--- config.mk ---
export PLATFORM = asap7
export DESIGN_NAME = uart_rx
export DESIGN_NICKNAME = d
export VERILOG_FILES = /design/src/rtl/uart_pkg.sv /design/src/rtl/uart_sync.sv /design/src/rtl/uart_rx.sv
export SDC_FILE = /design/constraint.sdc
export NUM_CORES = 1
export LEC_CHECK = 0
export BUFFER_PORTS_ARGS = -buffer_cell BUFx4_ASAP7_75t_R
export CAP_MARGIN = 25
export CELL_PAD_IN_SITES_DETAIL_PLACEMENT = 2
export CELL_PAD_IN_SITES_GLOBAL_PLACEMENT = 2
export CORE_MARGIN = 1
export CORE_UTILIZATION = 43
export CORNER = BC
export DETAILED_ROUTE_END_ITERATION = 6
export GPL_ROUTABILITY_DRIVEN = 0
export PLACE_DENSITY = 0.95
export SETUP_SLACK_MARGIN = 5.0
export SLEW_MARGIN = 25
export SYNTH_ARGS = -nofsm -noshare
export SYNTH_HDL_FRONTEND = slang
export SYNTH_HIERARCHICAL = 1
export SYNTH_MINIMUM_KEEP_SIZE = 0
export SYNTH_SLANG_ARGS = --single-unit
--- constraint.sdc ---
# times in ps, capacitances in fF
create_clock -name rx_clk -period 585 [get_ports rx_clk]
set_input_delay 58.5 -clock rx_clk [delete_from_list [all_inputs] [get_ports rx_clk]]
set_output_delay 58.5 -clock rx_clk [all_outputs]
set_load 2 [all_outputs]
--- src/rtl/uart_pkg.sv ---
// Shared UART definitions: receiver state encoding, data-length bounds and the
// parity helper used by both uart_tx and uart_rx.
package uart_pkg;

    typedef enum logic [2:0] {
        IDLE,
        START,
        DATA,
        PAR,
        STOP1,
        STOP2,
        DONE,
        WAIT_HIGH
    } rx_state_t;

    localparam logic [3:0] DATA_LEN_MIN = 4'd5;
    localparam logic [3:0] DATA_LEN_MAX = 4'd8;

    localparam logic PARITY_XOR  = 1'b1;
    localparam logic PARITY_XNOR = 1'b0;

    function automatic logic len_valid(input logic [3:0] len);
        return (len >= DATA_LEN_MIN) && (len <= DATA_LEN_MAX);
    endfunction

    // An out-of-range length falls back to a full byte
    function automatic logic [3:0] eff_len(input logic [3:0] len);
        return len_valid(len) ? len : DATA_LEN_MAX;
    endfunction

    function automatic logic parity_calc(input logic [7:0] data,
                                         input logic [3:0] len,
                                         input logic       ptype);
        logic acc;
        acc = 1'b0;
        for (int i = 0; i < 8; i++) begin
            acc = acc ^ (data[i] & (4'(i) < len));
        end
        return len_valid(len) ? ((ptype == PARITY_XOR) ? acc : ~acc) : 1'b0;
    endfunction

endpackage

--- src/rtl/uart_sync.sv ---
// Multi-flop synchronizer for the asynchronous serial line; resets to the
// idle (high) level so reset release never looks like a start bit.
module uart_sync
    import uart_pkg::*;
#(
    parameter int STAGES = 2
) (
    input  logic clk,
    input  logic rst,
    input  logic d,
    output logic q
);

    logic [STAGES-1:0] chain_r;

    // Shift the raw line through the flop chain
    always_ff @(posedge clk or negedge rst) begin
        if (!rst) begin
            chain_r <= '1;
        end else begin
            chain_r <= {chain_r[STAGES-2:0], d};
        end
    end

    assign q = chain_r[STAGES-1];

endmodule

--- src/rtl/uart_rx.sv ---
// UART receiver: recovers start/data/parity/stop frames from an oversampled
// line and presents the byte plus error flags with a one-cycle done pulse.
module uart_rx
    import uart_pkg::*;
#(
    parameter int OVERSAMPLE  = 16,
    parameter int SYNC_STAGES = 2
) (
    input  logic       rx_clk,
    input  logic       rst,
    input  logic       rx,
    input  logic       parity_en,
    input  logic       parity_type,
    input  logic [3:0] data_len,
    input  logic       stop2,
    output logic [7:0] rx_data,
    output logic       rx_done,
    output logic       parity_err,
    output logic       frame_err
);

    localparam int TICK_W = $clog2(OVERSAMPLE);
    localparam logic [TICK_W-1:0] TICK_MID  = TICK_W'(OVERSAMPLE / 2 - 1);
    localparam logic [TICK_W-1:0] TICK_LAST = TICK_W'(OVERSAMPLE - 1);

    rx_state_t         state_r;
    logic [TICK_W-1:0] tick_r;
    logic [2:0]        bit_idx_r;
    logic [7:0]        data_r;
    logic              cfg_par_en_r;
    logic              cfg_par_type_r;
    logic [3:0]        cfg_len_r;
    logic              cfg_stop2_r;
    logic              par_mis_r;
    logic              stop_bad_r;
    logic              rx_s;
    logic [2:0]        last_idx_s;
    logic              exp_par_s;

    uart_sync #(.STAGES(SYNC_STAGES)) u_sync (
        .clk (rx_clk),
        .rst (rst),
        .d   (rx),
        .q   (rx_s)
    );

    assign last_idx_s = 3'(eff_len(cfg_len_r) - 4'd1);
    assign exp_par_s  = parity_calc(data_r, cfg_len_r, cfg_par_type_r);

    // Frame sequencer: bit timing, capture and registered host-side outputs
    always_ff @(posedge rx_clk or negedge rst) begin
        if (!rst) begin
            state_r        <= IDLE;
            tick_r         <= '0;
            bit_idx_r      <= 3'd0;
            data_r         <= 8'd0;
            cfg_par_en_r   <= 1'b0;
            cfg_par_type_r <= 1'b0;
            cfg_len_r      <= 4'd0;
            cfg_stop2_r    <= 1'b0;
            par_mis_r      <= 1'b0;
            stop_bad_r     <= 1'b0;
            rx_data        <= 8'd0;
            rx_done        <= 1'b0;
            parity_err     <= 1'b0;
            frame_err      <= 1'b0;
        end else begin
            rx_done <= 1'b0;
            tick_r  <= (tick_r == TICK_LAST) ? '0 : tick_r + TICK_W'(1);
            case (state_r)
                IDLE: begin
                    tick_r <= '0;
                    if (!rx_s) begin
                        state_r <= START;
                    end
                end
                START: begin
                    // A line that is high again at mid start bit was a glitch
                    if (tick_r == TICK_MID) begin
                        tick_r <= '0;
                        if (rx_s) begin
                            state_r <= IDLE;
                        end else begin
                            cfg_par_en_r   <= parity_en;
                            cfg_par_type_r <= parity_type;
                            cfg_len_r      <= data_len;
                            cfg_stop2_r    <= stop2;
                            data_r         <= 8'd0;
                            bit_idx_r      <= 3'd0;
                            par_mis_r      <= 1'b0;
                            stop_bad_r     <= 1'b0;
                            state_r        <= DATA;
                        end
                    end
                end
                DATA: begin
                    if (tick_r == TICK_LAST) begin
                        data_r[bit_idx_r] <= rx_s;
                        if (bit_idx_r == last_idx_s) begin
                            bit_idx_r <= 3'd0;
                            tick_r    <= '0;
                            state_r   <= cfg_par_en_r ? PAR : STOP1;
                        end else begin
                            bit_idx_r <= bit_idx_r + 3'd1;
                        end
                    end
                end
                PAR: begin
                    if (tick_r == TICK_LAST) begin
                        par_mis_r <= rx_s ^ exp_par_s;
                        tick_r    <= '0;
                        state_r   <= STOP1;
                    end
                end
                STOP1: begin
                    if (tick_r == TICK_LAST) begin
                        tick_r <= '0;
                        if (cfg_stop2_r) begin
                            stop_bad_r <= ~rx_s;
                            state_r    <= STOP2;
                        end else begin
                            rx_done    <= 1'b1;
                            rx_data    <= data_r;
                            parity_err <= par_mis_r;
                            frame_err  <= ~rx_s;
                            state_r    <= DONE;
                        end
                    end
                end
                STOP2: begin
                    if (tick_r == TICK_LAST) begin
                        tick_r     <= '0;
                        rx_done    <= 1'b1;
                        rx_data    <= data_r;
                        parity_err <= par_mis_r;
                        frame_err  <= stop_bad_r | ~rx_s;
                        state_r    <= DONE;
                    end
                end
                DONE: begin
                    // A line still low here is a break or bad stop: wait it out
                    tick_r  <= '0;
                    state_r <= rx_s ? IDLE : WAIT_HIGH;
                end
                WAIT_HIGH: begin
                    tick_r <= '0;
                    if (rx_s) begin
                        state_r <= IDLE;
                    end
                end
                default: begin
                    tick_r  <= '0;
                    state_r <= IDLE;
                end
            endcase
        end
    end

endmodule
==> metrics.md, run 1 <==
| Metric | Value |
|---|---|
| Status | finished, final reports clean |
| M2 Resource Use GR | 0.173 |
| Max-cap violations | 0 |
| Synth area leaders | DFFASRHQNx1 43%, AO21x1 7.5%, OA21x2 6.1% |
| Largest net degree at the start of global routing | slightly above 40 |
| Nets | 333 |
| Relative slew slack | 0.597 |
| Die W | between 10 and 15 µm |
| Period minus WS final | approximately 280 ps |
| All-Layer GR Usage | 0.0748 |
| Clock tree sinks | 40 |
| Most frequent cells in the layout | 40 x DFFASRHQNx1, 40 x TIEHIx1, 39 x INVx1, 30 x AO21x1, 22 x NAND2x1 |
| Share of cells above drive strength 1 | 0.253 |
| Ant. Diodes | 0 |
| Final Power | 333 µW |
| P&R area growth vs syn | 15.6% |
| FP Rows | 33 |
| Port Buf Inserts | 20 |
| First-pass GRT wire length | 1190 µm |
| Crit Path Max Fanout | 15 |
| DRC viols | 0 |
| RSZ-0062 raised after global routing | no |
| Total die area | 122 µm² |
| WL per Instance | 1.83 µm |
| Worst-margin pin slew | about 130 ps |
| Slew Viols, Final | 0 |
| Core area | 80.4 µm² |
| Fmax | about 3500 MHz |
| Hold_buf cts | 0 |
| Post-CTS Repair Setup Buffers | 0 |
| Count of final setup violators | 0 |
| Root buf cell | BUFx2 |
| Cts bufs inserted | 5 |
| Footprint of the multi-input gates | between 15 and 20 µm² |
| Storage element area | roughly 15 µm² |
| Final antenna-violating net count | 0 |
| M3 Resource Use GR | 0.156 |
| Vias post-DR | 2545 |
| Worst-Skew Late Latency | 41 ps |
| Seq cells post-synth | 40 |
| Final hold vios | 0 |
| Final TNS setup | 0 ps |
| Synth warn | 33 |
| Power Density | 8200 nW/µm² |
| Synth cell types | 29 |
| Post-layout util | 0.506 |
| FILL cells | 560 |
| Hold Crit Class | primary input to register |
| Initial Util | 0.438 |
| CTS Buffer Depth | 2 |
| Vias in the first global route | 2459 |
| Worst path arrival time | 311 ps |
| Required @ worst endpoint | 613 ps |
| CTS resizes | 0 |
| Worst-path clk slew | roughly 27 ps |
| R2R Setup Slk | 301 ps |
| Drt pass-1 iters | 3 |
| 1st-iter DRT viols | 68 |
| Static leakage | 0.0209 µW |
| Final wirelength | 715 µm |
| Post-synth top area cell | DFFASRHQNx1 |
| Post-Syn Instances | 270 |
| Worst Skew | roughly 4.4 ps |
| Die height | between 10 and 15 µm |
| CTS tree | done |
| Share of the synthesized area in the top cell type | 0.431 |
| Syn_area_per_cell | 0.130 µm² |
| Final worst-path cycle share | 0.485 |
| M4 usage | 0.0184 |
| Startpoint Class | register |
| Vias per inst | between 6 and 7 |
| Htree depth | 2 |
| Post-DP HPWL | 538 µm |
| I/O Pins | 21 |
| GR peak layer | M2 |
| Synthesized area | roughly 35 µm² |
| Maximum VDD drop | around 0.0016 V |
| CP Capture Type | register |
| GRT overflow | 0 |
| Critical path class | register to register |
| Sequential share of the synthesized area | 0.431 |
[Yosys cell counts]
master,instances
AND4x1,4
TIEHIx1,2
OA211x2,3
BUFx2,11
INVx2,1
OAI21x1,7
XOR2x2,4
AO21x2,1
OR3x1,16
INVx1,39
NAND3x1,1
BUFx3,1
NOR2x1,6
AO32x1,4
INVx3,2
DFFASRHQNx1,40
OR2x2,4
NOR3x1,1
XNOR2x2,3
AO22x1,2
AOI21x1,3
AND2x2,13
AND3x1,17
AO21x1,30
NAND2x1,22
OA31x2,1
OR3x2,1
OR4x1,10
OA21x2,21
[through the flow]
| step | hold slack (ps) | worst slack [ps] | instances | area [µm²] |
|---|---|---|---|---|
| 2_1_floorplan | 32.7 | 368 | 308 | 36.8 |
| 3_3_place_gp | 34.4 | 314 | 382 | 39.9 |
| 3_5_place_dp | 34.8 | 309 | 382 | 39.9 |
| 4_1_cts | 18.6 | 302 | 390 | 40.7 |
| 5_1_grt | 16.2 | 291 | 390 | 40.7 |
| 6_report | 19.5 | 301 | 390 | 40.7 |
[final timing paths]
| check | from | to | cells after the start |
|---|---|---|---|
| worst max-delay path | state_r[1]$_DFFE_PN0P_ | data_r[3]$_DFFE_PN0P_ | 7 |
| min in group asynchronous | rst | tick_r[2]$_DFF_PN0_ | 1 |
| worst min register to register | u_sync/chain_r[0]$_DFF_PN1_ | u_sync/chain_r[1]$_DFF_PN1_ | 1 |
| worst max register to register | state_r[1]$_DFFE_PN0P_ | data_r[3]$_DFFE_PN0P_ | 7 |
| max in group asynchronous | rst | u_sync/chain_r[0]$_DFF_PN1_ | 1 |
| worst min-delay path | rx | u_sync/chain_r[0]$_DFF_PN1_ | 1 |
[where the power goes]
part	total (µW)	internal (µW)	switching, µW
clock network	60.9	26.3	34.7
logic	143	75.5	67.7
registers	129	95.1	34.2
[area by class of cell]
type | instances | area share
inverter | 42 | 0.0470
tie | 40 | 0.0430
timing repair buffer | 20 | 0.0502
clock buffer | 7 | 0.0165
tap | 66 | 0.0473
multi-input combinational | 174 | 0.421
sequential | 40 | 0.373
clock inverter | 1 | 0.00179
[layer usage]
layer	part of all wire	vias up	wire [µm]
M7	0	-	0
M6	0	0	0
M4	0.076	8	54
M1	-	969	-
M5	0.014	0	10
M3	0.51	112	363
M2	0.40	1456	287
[critical path, stage by stage (launching register included)]
cell and delay (ps):
DFFASRHQNx1 80, INVx2 20, OR4x1 39, OR3x2 44, OA21x2 28, OR4x1 32, NAND2x1 9, AO21x2 16
[sequential cells by signal, indices dropped and copies added, names as in the netlist, 2 cells and up]
| name | count |
|---|---|
| u_sync/chain_r | 2 |
| bit_idx_r | 3 |
| tick_r | 4 |
| rx_data | 8 |
| data_r | 8 |
| state_r | 3 |
| cfg_len_r | 4 |
[logic make-up after synthesis]
family                    Yosys count  share of synthesized area
and+or+nand+nor                    95                      0.247
AOI/OAI and AO/OA                  72                      0.208
buffers and inverters              54                     0.0796
DFF                                40                      0.431
xor gates and xnor gates            7                     0.0319
other                               2                    0.00249
Note: power is estimated with default switching activity, not from simulation.
==> run 2, diff against run 1 <==
- CORE_UTILIZATION: 43 -> 36
- PLACE_DENSITY: 0.95 -> 0.86
- clock period: 585 -> 230 ps (I/O delays scaled with it)
==> metrics.md, run 2 (synthesis results as in run 1) <==
| Metric | Value |
|---|---|
| CP Capture Point | data_r[3]$_DFFE_PN0P_ (unchanged) |
| Hold_ws | -0.110 ps (was 19.5 ps) |
| DRC viols | 0 (unchanged) |
| Most frequent cells in the layout | 40 x DFFASRHQNx1, 40 x TIEHIx1, 39 x INVx1, 30 x AO21x1, 22 x NAND2x1 (unchanged) |
| Share of cells above drive strength 1 | 0.311 (was 0.253) |
| Post-DP HPWL | 545 µm (was 538 µm) |
| All-Layer GR Usage | 0.0659 (was 0.0748) |
| Root buf cell | BUFx2 (unchanged) |
| Startpoint Class | register (unchanged) |
| Power Density | 20200 nW/µm² (was 8200 nW/µm²) |
| Top Registers | data_r x8, rx_data x8 (unchanged) |
| Clock tree sinks | 40 (unchanged) |
| Vias in the first global route | 2545 (was 2459) |
| Initial Util | 0.368 (was 0.438) |
| Status | finished, violations left (was finished, final reports clean) |
| Required @ worst endpoint | 258 ps (was 613 ps) |
| Critical path class | register to register (unchanged) |
| Final hold vios | 1 (was 0) |
| Port Buf Inserts | 20 (unchanged) |
| P&R area growth vs syn | 21.9% (was 15.6%) |
| Ant. Diodes | 0 (unchanged) |
| R2R Setup Slk | 12 ps (was 301 ps) |
| CP startpoint | state_r[1]$_DFFE_PN0P_ (unchanged) |
| Htree depth | 2 (unchanged) |
| Storage element area | 15.2 µm² (unchanged) |
| R2R depth | 7 (unchanged) |
| Worst-margin pin slew | 95.9 ps (was 129 ps) |
| FP Rows | 36 (was 33) |
| Hold Crit Class | primary input to asynchronous set/reset pin (was primary input to register) |
| 1st-iter DRT viols | 47 (was 68) |
| Post-layout util | 0.449 (was 0.506) |
| Slew Viols, Final | 0 (unchanged) |
| RSZ-0062 raised after global routing | no (unchanged) |
| Maximum VDD drop | 0.00418 V (was 0.00165 V) |
| Static leakage | 0.0230 µW (was 0.0209 µW) |
| Final wirelength | 723 µm (was 715 µm) |
| Largest net degree at the start of global routing | 41 (unchanged) |
| Final TNS setup | 0 ps (unchanged) |
| Worst path arrival time | 247 ps (was 311 ps) |
| Worst-path clk slew | 29 ps (was 27 ps) |
| Vias per inst | 6.12 (was 6.53) |
| Cts bufs inserted | 5 (unchanged) |
| CTS tree | done (unchanged) |
| I/O Pins | 21 (unchanged) |
| Vias post-DR | 2583 (was 2545) |
| Die W | 11.9 µm (was 11.0 µm) |
| First-pass GRT wire length | 1190 µm (about the same) |
| GRT overflow | 0 (unchanged) |
| Footprint of the multi-input gates | 17.1 µm² (about the same) |
| Worst flop-to-flop path endpoint | data_r[3]$_DFFE_PN0P_ (unchanged) |
| Failing checks | hold timing |
| Max-cap violations | 0 (unchanged) |
| Worst-Skew Late Latency | 41 ps (about the same) |
| Nets | 359 (was 333) |
| Start of the worst register-to-register path | state_r[1]$_DFFE_PN0P_ (unchanged) |
| Total die area | 141 µm² (was 122 µm²) |
| Final worst-path cycle share | 0.949 (was 0.485) |
| Die height | 11.9 µm (was 11.0 µm) |
| CP Capture Type | register (unchanged) |
| FILL cells | 662 (was 560) |
| Crit Path Max Fanout | 8 (was 15) |
| Drt pass-1 iters | 4 (was 3) |
| Relative slew slack | 0.700 (was 0.597) |
| CTS Buffer Depth | 2 (unchanged) |
| Period minus WS final | 218 ps (was 284 ps) |
| Worst Skew | 3.96 ps (was 4.40 ps) |
| Final antenna-violating net count | 0 (unchanged) |
| Fmax | 4580 MHz (was 3530 MHz) |
| Core area | 95.5 µm² (was 80.4 µm²) |
| Count of final setup violators | 0 (unchanged) |
| WL per Instance | 1.71 µm (was 1.83 µm) |
## run 2: report_power, final
group | switching (µW) | internal, µW | total, µW
clock | 94.0 | 37.0 | 131
combinational | 232 | 226 | 459
sequential | 33.9 | 242 | 275
## run 2: how the worst min path moves through the flow
stage | slack [ps] | start | end | depth (start not counted)
floorplan | -3 | rst | u_sync/chain_r[0]$_DFF_PN1_ | 0
global placement | 29 | rx | u_sync/chain_r[0]$_DFF_PN1_ | 1
CTS | 3 | rst | cfg_par_type_r$_DFFE_PN0P_ | 2
finish | -0.1 | rst | rx_done$_DFF_PN0_ | 2
detailed placement | 29 | rx | u_sync/chain_r[0]$_DFF_PN1_ | 1
global route | -0.3 | rst | rx_done$_DFF_PN0_ | 2
## run 2: what timing repair did
item / CTS / global route
hold buffers: 10 / 0
setup buffers: 0 / 1
endpoints found under the hold margin: 46 / 0
setup endpoints to repair: 0 / 2
gates resized for setup: 0 / 1
## run 2: critical path: stages (launching register included)
cell and delay, ps:
DFFASRHQNx1 50, INVx2 13, OR4x1 37, OR3x2 28
OA21x2 20, OR4x1 32, NAND2x1 9, AO21x2 15
## run 2: per-stage QoR
stage,worst slack [ps],area (µm²),cells,power [µW]
after global routing,7.07,42.9,422,903
final,11.7,42.9,422,865
after CTS,10.2,42.7,421,863
after global placement,15.0,41.4,403,723
after detailed placement,14.9,41.4,403,731
after floorplan,13.4,36.8,308,649
## run 2: per-layer routing
metal	routed length [µm]	track usage	share of wire
M2	286	0.149	0.40
M3	369	0.138	0.51
M6	0	0	0
M7	0	0	0
M4	55	0.0182	0.076
M5	12	0.0159	0.017
## run 2: area by class of cell
| class | instances | share of cell area |
|---|---|---|
| well taps | 72 | 0.0490 |
| repair buffers | 46 | 0.0986 |
| flip-flops and latches | 40 | 0.354 |
| clock inverters | 3 | 0.00510 |
| tie cells | 40 | 0.0408 |
| multi-input cells | 174 | 0.400 |
| inverters | 42 | 0.0445 |
| clock buffers | 5 | 0.00850 |
==> run 3, diff against run 2 <==
- PLACE_DENSITY: 0.86 -> 0.88
==> metrics.md, run 3 (synthesis results as in run 1) <==
| Metric | Value |
|---|---|
| Worst-Skew Late Latency | 41 ps (about the same) |
| Drt pass-1 iters | 2 (was 4) |
| I/O Pins | 21 (unchanged) |
| FP Rows | 36 (unchanged) |
| Final TNS setup | 0 ps (unchanged) |
| Crit Path Max Fanout | 8 (unchanged) |
| CP Capture Type | register (unchanged) |
| Port Buf Inserts | 20 (unchanged) |
| Final worst-path cycle share | 0.950 (was 0.949) |
| Clock tree sinks | 40 (unchanged) |
| Cells after DPL | 403 (unchanged) |
| Required @ worst endpoint | 258 ps (about the same) |
| Fmax | 4580 MHz (about the same) |
| Status | finished, final reports clean (was finished, violations left) |
| Cts bufs inserted | 5 (unchanged) |
| CTS Buffer Depth | 2 (unchanged) |
| Worst-path clk slew | 31 ps (was 29 ps) |
| Most frequent cells in the layout | 40 x DFFASRHQNx1, 40 x TIEHIx1, 39 x INVx1, 30 x AO21x1, 22 x NAND2x1 (unchanged) |
| Ant. Diodes | 0 (unchanged) |
| Worst-margin pin slew | 83.6 ps (was 95.9 ps) |
| Slew Viols, Final | 0 (unchanged) |
| Post-Layout Cell Count | 422 (unchanged) |
| Post-DP HPWL | 587 µm (was 545 µm) |
| Total die area | 141 µm² (unchanged) |
| Final wirelength | 782 µm (was 723 µm) |
| R2R Setup Slk | 11 ps (was 12 ps) |
| P&R area growth vs syn | 22.6% (was 21.9%) |
| First-pass GRT wire length | 1270 µm (was 1190 µm) |
| Initial Util | 0.368 (unchanged) |
| Htree depth | 2 (unchanged) |
| All-Layer GR Usage | 0.0702 (was 0.0659) |
| Top Registers | data_r x8, rx_data x8 (unchanged) |
| Finished layout cell area | 43.1 µm² (was 42.9 µm²) |
| CTS tree | done (unchanged) |
| R2R depth | 7 (unchanged) |
| Critical path class | register to register (unchanged) |
| Post-Place Cell Area | 41.5 µm² (was 41.4 µm²) |
| Vias per inst | 6.26 (was 6.12) |
| Final hold vios | 0 (was 1) |
| Vias in the first global route | 2618 (was 2545) |
| Max-cap violations | 0 (unchanged) |
| Die height | 11.9 µm (unchanged) |
| Share of cells above drive strength 1 | 0.311 (unchanged) |
| Largest net degree at the start of global routing | 41 (unchanged) |
| Relative slew slack | 0.739 (was 0.700) |
| Setup WS post-layout | 11.5 ps (was 11.7 ps) |
| Core area | 95.5 µm² (unchanged) |
| Power Density | 20900 nW/µm² (was 20200 nW/µm²) |
| Worst Skew | 4.38 ps (was 3.96 ps) |
| RSZ-0062 raised after global routing | no (unchanged) |
| Hold Crit Class | primary input to asynchronous set/reset pin (unchanged) |
| Final antenna-violating net count | 0 (unchanged) |
| Maximum VDD drop | 0.00463 V (was 0.00418 V) |
| DRC viols | 0 (unchanged) |
| Period minus WS final | 219 ps (was 218 ps) |
| WL per Instance | 1.85 µm (was 1.71 µm) |
| 1st-iter DRT viols | 63 (was 47) |
| Root buf cell | BUFx2 (unchanged) |
| GRT overflow | 0 (unchanged) |
| Vias post-DR | 2640 (was 2583) |
| Nets | 359 (unchanged) |
| Die W | 11.9 µm (unchanged) |
| Worst path arrival time | 247 ps (about the same) |
| Startpoint Class | register (unchanged) |
| Count of final setup violators | 0 (unchanged) |
| Place WS | 12.0 ps (was 14.9 ps) |
| Static leakage | 0.0233 µW (was 0.0230 µW) |
## run 3: cell types whose count changed in the layout (fill, tap and decap cells not counted), sizes merged
cell,delta
BUF,+2
INV,-2
## run 3: worst max-delay path, stage by stage, from the launching register on
cell and delay, ps:
DFFASRHQNx1 49, INVx2 13, OR4x1 37, OR3x2 28
OA21x2 20, OR4x1 32, NAND2x1 9, AO21x2 15
## run 3: area by class of cell
| cell class | instances | area [µm²] |
|---|---|---|
| fill | 629 | 52.4 |
| multi-input combinational | 174 | 17.1 |
| sequential | 40 | 15.2 |
| timing repair buffer | 46 | 4.29 |
| tap | 72 | 2.10 |
| inverter | 42 | 1.91 |
| tie | 40 | 1.75 |
| clock buffer | 7 | 0.714 |
| clock inverter | 1 | 0.0729 |
## run 3: worst paths after layout
check	startpoint	to
setup / recovery	state_r[1]$_DFFE_PN0P_	data_r[3]$_DFFE_PN0P_
hold / removal	rst	rx_data[1]$_DFFE_PN0P_
setup reg to reg	state_r[1]$_DFFE_PN0P_	data_r[3]$_DFFE_PN0P_
hold reg to reg	u_sync/chain_r[0]$_DFF_PN1_	u_sync/chain_r[1]$_DFF_PN1_
max in group asynchronous	rst	u_sync/chain_r[1]$_DFF_PN1_
min in group rx_clk	rx	u_sync/chain_r[0]$_DFF_PN1_
## run 3: power breakdown
part / internal, µW / leakage [µW] / total (µW) / switching (µW)
combinational: 226 / 0.0185 / 461 / 235
clock: 71.1 / 0.000571 / 164 / 92.9
sequential: 242 / 0.00420 / 276 / 34.7
## run 3: repair_timing
item,4_1_cts,5_1_grt
setup endpoints to repair,0,3
hold buffers,10,0
setup buffers,0,1
hold endpoints to repair,46,0
gates resized for setup,0,1
## run 3: layer usage
layer / wire length (µm) / vias to the layer above / part of all wire / track usage
M1: - / 1021 / - / -
M3: 419 / 95 / 0.54 / 0.152
M7: 0 / - / 0 / 0
M2: 304 / 1516 / 0.39 / 0.159
M4: 52 / 8 / 0.066 / 0.0174
M5: 6 / 0 / 0.0077 / 0.0111
M6: 0 / 0 / 0 / 0
## run 3: stage by stage
step	utilization	hold WS, ps	power [µW]
after floorplan	-	-2.79	649
after global placement	0.434	29.2	722
after detailed placement	0.434	29.6	732
after CTS	0.450	5.04	897
after global routing	0.452	2.68	932
final	0.452	2.96	901
